$ cat config.mk
export PLATFORM = ihp-sg13g2
export DESIGN_NAME = addr_sequencer6_flat
export DESIGN_NICKNAME = d
export VERILOG_FILES = /design/src/rtl/addr_sequencer6_if.sv /design/src/rtl/addr_sequencer6.sv /design/src/flat_wrapper.sv
export SDC_FILE = /design/constraint.sdc
export NUM_CORES = 1
export LEC_CHECK = 0
export BUFFER_PORTS_ARGS = -buffer_cell sg13g2_buf_1
export CORE_MARGIN = 20
export CORE_UTILIZATION = 40
export DETAILED_ROUTE_END_ITERATION = 8
export MAX_ROUTING_LAYER = Metal4
export PLACE_DENSITY = 0.63
export SLEW_MARGIN = 20
export SYNTH_ARGS = -nofsm -noshare
export SYNTH_HDL_FRONTEND = slang
export SYNTH_SLANG_ARGS = --single-unit
$ cat constraint.sdc
create_clock -name clk -period 1.8 [get_ports clk]
set_clock_uncertainty 0.2 [all_clocks]
set_input_delay 0.18 -clock clk [delete_from_list [all_inputs] [get_ports clk]]
set_output_delay 0.18 -clock clk [all_outputs]
set_load 0.02 [all_outputs]
$ cat src/rtl/addr_sequencer6_if.sv
// Request/decoder-drive bundle for addr_sequencer6; the optional parity pins
// exist only when ADDR_SEQ_PARITY_EN is defined.
interface addr_sequencer6_if;
  logic       req_valid;
  logic       req_ready;
  logic [5:0] req_addr;
  logic [2:0] req_burst;
  logic       en;
  logic [2:0] a_hi;
  logic [2:0] a_lo;
  logic       busy;
  logic       done;
`ifdef ADDR_SEQ_PARITY_EN
  logic       req_par;
  logic       par_err;
`endif

  modport master (
    output req_valid, req_addr, req_burst,
`ifdef ADDR_SEQ_PARITY_EN
    output req_par,
    input  par_err,
`endif
    input  req_ready, en, a_hi, a_lo, busy, done
  );

  modport slave (
    input  req_valid, req_addr, req_burst,
`ifdef ADDR_SEQ_PARITY_EN
    input  req_par,
    output par_err,
`endif
    output req_ready, en, a_hi, a_lo, busy, done
  );
endinterface

$ cat src/rtl/addr_sequencer6.sv
// Walks 1..8 consecutive 6-bit lines, pulsing en PULSE_CYCLES per line with GAP_CYCLES idle between;
// en rises 1 cycle after handshake, req_ready only in IDLE (no queueing). Option: ADDR_SEQ_PARITY_EN.
module addr_sequencer6 #(
  parameter int unsigned PULSE_CYCLES = 4,
  parameter int unsigned GAP_CYCLES   = 1
) (
  input  logic              clk,
  input  logic              rst_n,
  addr_sequencer6_if.slave  bus
);

  typedef enum logic [1:0] {IDLE, DRIVE, GAP} state_t;

  localparam logic [3:0] PULSE_LOAD = 4'(PULSE_CYCLES - 1);
  localparam logic [3:0] GAP_LOAD   = (GAP_CYCLES == 0) ? 4'd0 : 4'(GAP_CYCLES - 1);

  state_t     state_q, state_d;
  logic [3:0] cnt_q, cnt_d;
  logic [3:0] gcnt_q, gcnt_d;
  logic [5:0] cur_addr_q, cur_addr_d;
  logic [2:0] rem_q, rem_d;
  logic       pend_q, pend_d;
  logic       en_q, en_d;
  logic [5:0] addr_out_q, addr_out_d;
  logic       busy_q, busy_d;
  logic       done_q, done_d;
  logic       ready_q, ready_d;
  logic       par_err_q, par_err_d;
  logic       par_ok;

`ifdef ADDR_SEQ_PARITY_EN
  assign par_ok = ^{bus.req_burst, bus.req_addr, bus.req_par};
`else
  assign par_ok = 1'b1;
`endif

  always_comb begin
    state_d    = state_q;
    cnt_d      = cnt_q;
    gcnt_d     = gcnt_q;
    cur_addr_d = cur_addr_q;
    rem_d      = rem_q;
    pend_d     = pend_q;
    par_err_d  = 1'b0;
    case (state_q)
      IDLE: begin
        if (bus.req_valid && ready_q) begin
          if (par_ok) begin
            state_d    = DRIVE;
            cur_addr_d = bus.req_addr;
            rem_d      = bus.req_burst;
            cnt_d      = PULSE_LOAD;
          end else begin
            par_err_d  = 1'b1;
          end
        end
      end
      DRIVE: begin
        if (cnt_q != 4'd0) begin
          cnt_d = cnt_q - 4'd1;
        end else begin
          // pend_q remembers whether another line follows once rem_q has been consumed
          pend_d = (rem_q != 3'd0);
          if (rem_q != 3'd0) begin
            cur_addr_d = cur_addr_q + 6'd1;
            rem_d      = rem_q - 3'd1;
          end
          if (GAP_CYCLES != 0) begin
            state_d = GAP;
            gcnt_d  = GAP_LOAD;
          end else if (rem_q != 3'd0) begin
            state_d = DRIVE;
            cnt_d   = PULSE_LOAD;
          end else begin
            state_d = IDLE;
          end
        end
      end
      GAP: begin
        if (gcnt_q != 4'd0) begin
          gcnt_d = gcnt_q - 4'd1;
        end else if (pend_q) begin
          state_d = DRIVE;
          cnt_d   = PULSE_LOAD;
        end else begin
          state_d = IDLE;
        end
      end
      default: state_d = IDLE;
    endcase

    // Outputs are decoded from the next state so they appear registered, aligned with state_q
    en_d       = (state_d == DRIVE);
    addr_out_d = en_d ? cur_addr_d : 6'd0;
    busy_d     = (state_d != IDLE);
    ready_d    = (state_d == IDLE);
    done_d     = en_d && (cnt_d == 4'd0) && (rem_d == 3'd0);
  end

  always_ff @(posedge clk or negedge rst_n) begin
    if (!rst_n) begin
      state_q    <= IDLE;
      cnt_q      <= 4'd0;
      gcnt_q     <= 4'd0;
      cur_addr_q <= 6'd0;
      rem_q      <= 3'd0;
      pend_q     <= 1'b0;
      en_q       <= 1'b0;
      addr_out_q <= 6'd0;
      busy_q     <= 1'b0;
      done_q     <= 1'b0;
      ready_q    <= 1'b1;
      par_err_q  <= 1'b0;
    end else begin
      state_q    <= state_d;
      cnt_q      <= cnt_d;
      gcnt_q     <= gcnt_d;
      cur_addr_q <= cur_addr_d;
      rem_q      <= rem_d;
      pend_q     <= pend_d;
      en_q       <= en_d;
      addr_out_q <= addr_out_d;
      busy_q     <= busy_d;
      done_q     <= done_d;
      ready_q    <= ready_d;
      par_err_q  <= par_err_d;
    end
  end

  assign bus.req_ready = ready_q;
  assign bus.en        = en_q;
  assign bus.a_hi      = addr_out_q[5:3];
  assign bus.a_lo      = addr_out_q[2:0];
  assign bus.busy      = busy_q;
  assign bus.done      = done_q;
`ifdef ADDR_SEQ_PARITY_EN
  assign bus.par_err   = par_err_q;
`else
  logic unused_par_err;
  assign unused_par_err = par_err_q;
`endif

endmodule

$ cat src/flat_wrapper.sv
// flat-port wrapper written by rule: the top's interface ports become plain ports
module addr_sequencer6_flat 
#(
  parameter int unsigned PULSE_CYCLES = 4,
  parameter int unsigned GAP_CYCLES   = 1
)
  (clk, rst_n, bus_req_valid, bus_req_addr, bus_req_burst, bus_req_ready, bus_en, bus_a_hi, bus_a_lo, bus_busy, bus_done);
  addr_sequencer6_if bus_i ();
  input  logic clk;
  input  logic rst_n;
  input wire logic [$bits(bus_i.req_valid)-1:0] bus_req_valid;
  input wire logic [$bits(bus_i.req_addr)-1:0] bus_req_addr;
  input wire logic [$bits(bus_i.req_burst)-1:0] bus_req_burst;
  output wire logic [$bits(bus_i.req_ready)-1:0] bus_req_ready;
  output wire logic [$bits(bus_i.en)-1:0] bus_en;
  output wire logic [$bits(bus_i.a_hi)-1:0] bus_a_hi;
  output wire logic [$bits(bus_i.a_lo)-1:0] bus_a_lo;
  output wire logic [$bits(bus_i.busy)-1:0] bus_busy;
  output wire logic [$bits(bus_i.done)-1:0] bus_done;
  assign bus_i.req_valid = bus_req_valid;
  assign bus_i.req_addr = bus_req_addr;
  assign bus_i.req_burst = bus_req_burst;
  assign bus_req_ready = bus_i.req_ready;
  assign bus_en = bus_i.en;
  assign bus_a_hi = bus_i.a_hi;
  assign bus_a_lo = bus_i.a_lo;
  assign bus_busy = bus_i.busy;
  assign bus_done = bus_i.done;
  addr_sequencer6 #(.PULSE_CYCLES(PULSE_CYCLES), .GAP_CYCLES(GAP_CYCLES)) u_core (.clk(clk), .rst_n(rst_n), .bus(bus_i));
endmodule
==> results of run 1 <==
-- routing by layer --
metal,global-route usage,vias up
Metal5,-,-
Metal4,0.0009271,0
Metal3,0.07107,59
Metal2,0.1415,565
Metal1,-,672
-- power by group --
part,internal [uW],switching [uW]
Sequential,1220,150
Clock,187,165
Combinational,303,436
-- registers in the layout (all words and copies together), names as in the netlist, 3 cells and up --
| signal | cells |
|---|---|
| u_core.addr_out_q | 6 |
| u_core.cnt_q | 4 |
| u_core.cur_addr_q | 6 |
| u_core.gcnt_q | 4 |
| u_core.rem_q | 3 |
-- final timing paths --
kind	startpoint	to
worst max-delay path	u_core.state_q[1]	u_core.bus.done
worst min-delay path	bus_req_addr[5]	u_core.cur_addr_q[5]
worst max register to register	u_core.state_q[1]	u_core.bus.done
worst min register to register	u_core.gcnt_q[3]	u_core.gcnt_q[3]
max in group asynchronous	rst_n	u_core.rem_q[2]
min in group asynchronous	rst_n	u_core.cur_addr_q[1]
-- synthesized netlist by cell type --
cell and count:
buf_4 1, nand4_1 4, and4_1 3, nor3_2 1
or2_2 1, o21ai_1 7, inv_1 11, nand3b_1 4
a21o_1 1, nor3_1 6, and3_1 2, and2_1 5
mux2_2 1, dfrbpq_1 29, buf_1 1, nand2_1 15
nor4_2 2, a221oi_1 4, or4_2 2, or4_1 1
nor2_1 9, nor2b_1 6, a22oi_1 4, nand2_2 1
or2_1 1, nand3_1 9, or3_1 3, buf_8 2
mux2_1 4, a21oi_1 12, nand2b_1 3, nor4_1 2
nor2b_2 2
-- per-stage QoR --
step	cells	total power (uW)	util	cell area (sq um)	hold slack (ps)
final	200	2456	0.4773	3128	16.11
after global routing	200	2612	0.4773	3128	21.05
after CTS	200	2463	0.4773	3128	6.449
after detailed placement	182	2105	0.4399	2883	94.65
after global placement	182	2085	0.4399	2883	85.68
after floorplan	159	1926	-	2752	72.28
-- worst register-to-register path: cells and delay by family (launching register included) --
kind | cells | stage delay (ps)
simple gates | 2 | 450
flops | 1 | 240
mux | 1 | 240
compound gates | 1 | 220
-- cell type report --
type	count	area share
sequential	29	0.4542
inverter	11	0.01914
timing repair buffer	33	0.09513
clock buffer	9	0.04176
multi-input combinational	115	0.3846
clock inverter	3	0.005220
-- cell families (layout without fill, tap and decap cells) --
| logic type | Yosys count | in the layout | synth area share |
|---|---|---|---|
| compound gates | 28 | 28 | 0.1041 |
| simple gates | 82 | 82 | 0.2993 |
| mux | 5 | 5 | 0.03362 |
| buf+inv | 15 | 56 | 0.04681 |
| flops | 29 | 29 | 0.5162 |
==> flow_metrics.tcl, run 1 <==
set metrics [dict create \
    pre_cts_slack_ps 345.2 \
    drive_gt1_frac 0.1050 \
    cts.repair.resized 0 \
    drt-metal2-wl_um 2857 \
    cp_max_fo 8 \
    numCtsBuffers 9 \
    grt.overflow.total 0 \
    ir_worst_vdd_uv 3021 \
    vias_per_cell 6.480 \
    setup_tns_ps 0 \
    path_delay_family "simple AND/OR/NAND/NOR gates" \
    worst_path_max_delay_cell "nor3_1" \
    drv_slew 0 \
    cts.htree.levels 3 \
    mostFrequentLayoutCells "dfrbpq_1, buf_1, nand2_1, inv_1, a21oi_1" \
    io_buffers 21 \
    postRouteAntennaNets 0 \
    startpoint_type "flip-flop" \
    seq_area_frac_synth 0.5162 \
    synth.avg_cell_area_sq_um 17.31 \
    fill_cells 402 \
    areaGrowthSynthToFinish_pct 13.65 \
    clk_latency_ps 230 \
    worstPathBufferInverterCount 0 \
    ff2ff_setup_slack_ps 340 \
    wl_um 5112 \
    drv_fanout 0 \
    grt_max_degree 9 \
    coreArea_sq_um 6554 \
    routed.top_layer "Metal4" \
    max_freq_ghz 0.6853 \
    cts_max_path_buffers 2 \
    multi_input_area_sq_um 1203 \
    grt_setup_unrepaired "false" \
    status "complete, no violations" \
    cts_hold_buf 6 \
    dp_hpwl_um 3960 \
    dr_wl_metal3_um 1997 \
    track_usage 0.07116 \
    crit_required_ps 1710 \
    worstSetupEndpointType "flip-flop" \
    via_count 1296 \
    yosys.area.top_type "dfrbpq_1" \
    min_delay_path_depth 3 \
    critical_path_class "reg2reg" \
    fp.dieH_um 123.0 \
    synth_nets 171 \
    max_slew.worst_pin.slew_ps 341.4 \
    cp.depth 4 \
    cts_setup_buffers 0 \
    cts_tree "done" \
    fin_ws_ps 340.7 \
    ios 22 \
    dr.first_iter.drc_count 67 \
    rows 21 \
    synthCells 159 \
    ff_latch_area_sq_um 1421 \
    synth-seq-cells 29 \
    worstPathArrival_ps 1370 \
    dr.pass1.iters 4 \
    n_tap_cell 0 \
    die_x_um 123.0 \
    globalplace.congestion 0.6068 \
    mostFrequentLayoutCell "dfrbpq_1" \
    syn_area_sq_um 2752 \
    clk_pin_slew_worst_paths_ps 40 \
    rr_worst_depth 4 \
    synth.distinct_cells 33 \
    antenna_cells 0 \
    antenna_found_initial 0 \
    slew_headroom 0.8638 \
    nets 211 \
    fin_crit_ps 1459 \
    setup_viol 0 \
    synth_warnings 1 \
    grt_pass1_vias 1274 \
    wl_per_cell_um 25.56 \
    start_util 0.4200 \
    max_cap_violations 0 \
    drcViolationCount 0 \
    powerDensity_nw_per_um2 785.0 \
    hold_viol_final 0 \
    wl_metal4_um 256 \
    cts_num_sinks 29 \
    synth_top_area_share 0.5162 \
    die-area_sq_um 15120 \
    cpPeakStageDelay_ps 260 \
    synth.area.top_cells "dfrbpq_1, nand2_1, a21oi_1" \
    finalCritPeriodShare 0.8107 \
    p_leak_uw 0.2261 \
    hold_path.class "in2reg" \
    cp_cell_sequence "nor3_1 -> mux2_2 -> a221oi_1 -> and4_1" \
    grt_first_pass_wirelength_um 8359 \
    root_buffer "buf_4" \
]
No activity file was read; power rests on OpenSTA's default activity.
==> run 2, diff against run 1 <==
==> constraint.sdc (replaced) <==
create_clock -name clk -period 1.4 [get_ports clk]
set_clock_uncertainty 0.2 [all_clocks]
set_input_delay 0.14 -clock clk [delete_from_list [all_inputs] [get_ports clk]]
set_output_delay 0.14 -clock clk [all_outputs]
set_load 0.02 [all_outputs]
==> flow_metrics.tcl, run 2 (synthesis results as in run 1) <==
set metrics [dict create \
    ios 22 \
    die_x_um 123.0 \
    drv_fanout 0 \
    vias_per_cell 6.402 \
    clk_latency_ps 220 \
    root_buffer "buf_4" \
    ir_worst_vdd_uv 7973 \
    drive_gt1_frac 0.1168 \
    dr.first_iter.drc_count 113 \
    numCtsBuffers 9 \
    p_leak_uw 0.2202 \
    startpoint_type "flip-flop" \
    cts.htree.levels 3 \
    pre_cts_slack_ps 104.4 \
    postRouteAntennaNets 0 \
    dr.pass1.iters 4 \
    fill_cells 386 \
    wl_um 5251 \
    globalplace.congestion 0.6129 \
    cp_max_fo 8 \
    n_tap_cell 0 \
    status "complete, no violations" \
    via_count 1370 \
    grt_max_degree 9 \
    grt.overflow.total 0 \
    fp.dieH_um 123.0 \
    critical_path_class "reg2reg" \
    fin_crit_ps 1342 \
    grt_first_pass_wirelength_um 8431 \
    finalPower_uw 3234 \
    slew_headroom 0.9095 \
    io_buffers 21 \
    hold_viol_final 0 \
    antenna_found_initial 0 \
    drcViolationCount 0 \
    mostFrequentLayoutCell "buf_1" \
    max_slew.worst_pin.slew_ps 226.8 \
    multi_input_area_sq_um 1203 \
    drv_slew 0 \
    mostFrequentLayoutCells "buf_1, dfrbpq_1, nand2_1, inv_1, a21oi_1" \
    areaGrowthSynthToFinish_pct 18.66 \
    top_regs "u_core.addr_out_q: 6 flops, u_core.cur_addr_q: 6 flops" \
    dp_hpwl_um 4045 \
    hold_path.class "in2async" \
    crit_required_ps 1260 \
    powerDensity_nw_per_um2 990.2 \
    start_util 0.4200 \
    antenna_cells 0 \
    grt_setup_unrepaired "false" \
    ff_latch_area_sq_um 1421 \
    worstReg2RegStart "u_core.bus.en" \
    setup_viol 0 \
    setup_tns_ps 0 \
    clk_pin_slew_worst_paths_ps 30 \
    finalCritPeriodShare 0.9582 \
    die-area_sq_um 15120 \
    grt_pass1_vias 1367 \
    cts_num_sinks 29 \
    nets 225 \
    cts_tree "done" \
    track_usage 0.06987 \
    wl_per_cell_um 24.54 \
    max_freq_ghz 0.7454 \
    crit_path_start "u_core.bus.en" \
    fin_ws_ps 58.49 \
    cts_max_path_buffers 2 \
    coreArea_sq_um 6554 \
    worstPathArrival_ps 1210 \
    max_cap_violations 0 \
    worstSetupEndpointType "flip-flop" \
    rows 21 \
]
==> run 2: cell count changes in the layout (fill, tap and decap cells not counted) <==
cell / delta
buf_4: +1
buf_1: +9
buf_8: +1
dlygate4sd3_1: +1
buf_2: +2
==> run 2: path summary, 6_finish.rpt <==
kind	endpoint	slack [ps]	depth (start not counted)
min reg2reg	u_core.gcnt_q[3]	110	1
max reg2reg	u_core.addr_out_q[4]	60	5
max in group asynchronous	u_core.gcnt_q[1]	630	3
min in group clk	u_core.gcnt_q[3]	110	1
max	u_core.addr_out_q[4]	60	5
min	u_core.bus.busy	60	1
==> run 2: worst max-delay path: stages, from the launching register on <==
cell and delay (ps):
dfrbpq_1 270, buf_2 150, and2_1 140, and3_1 160, a221oi_1 100, nor4_1 170
==> run 2: per-layer routing <==
metal / wire (um) / global-route usage / up-vias
Metal3: 2134 / 0.07337 / 28
Metal2: 2963 / 0.1350 / 635
Metal4: 154 / 0 / 0
Metal1: - / - / 707
Metal5: 0 / - / -
==> run 2: repair_timing <==
item	in CTS	in global routing
resized for setup	0	1
endpoints found under the setup margin	0	3
endpoints found under the hold margin	11	0
hold buffers	7	0
setup buffers	0	2
==> run 2: report_power, final <==
| part | switching, uW | internal, uW |
|---|---|---|
| combinational | 595 | 457 |
| clock | 188 | 240 |
| sequential | 190 | 1560 |
==> run 2: final cells by class <==
cell class	instances	share of cell area
flip-flops and latches	29	0.4350
repair buffers	47	0.1333
clock inverters	3	0.005000
clock buffers	9	0.04000
inverters	11	0.01833
multi-input cells	115	0.3683
==> run 2: stage by stage <==
step,util,hold slack [ps],instance area [sq um],instances
after floorplan,-,35.57,2752,159
after global placement,0.4560,85.64,2988,193
after detailed placement,0.4560,94.32,2988,193
after CTS,0.4958,67.64,3250,212
after global routing,0.4983,56.81,3266,214
final,0.4983,56.22,3266,214
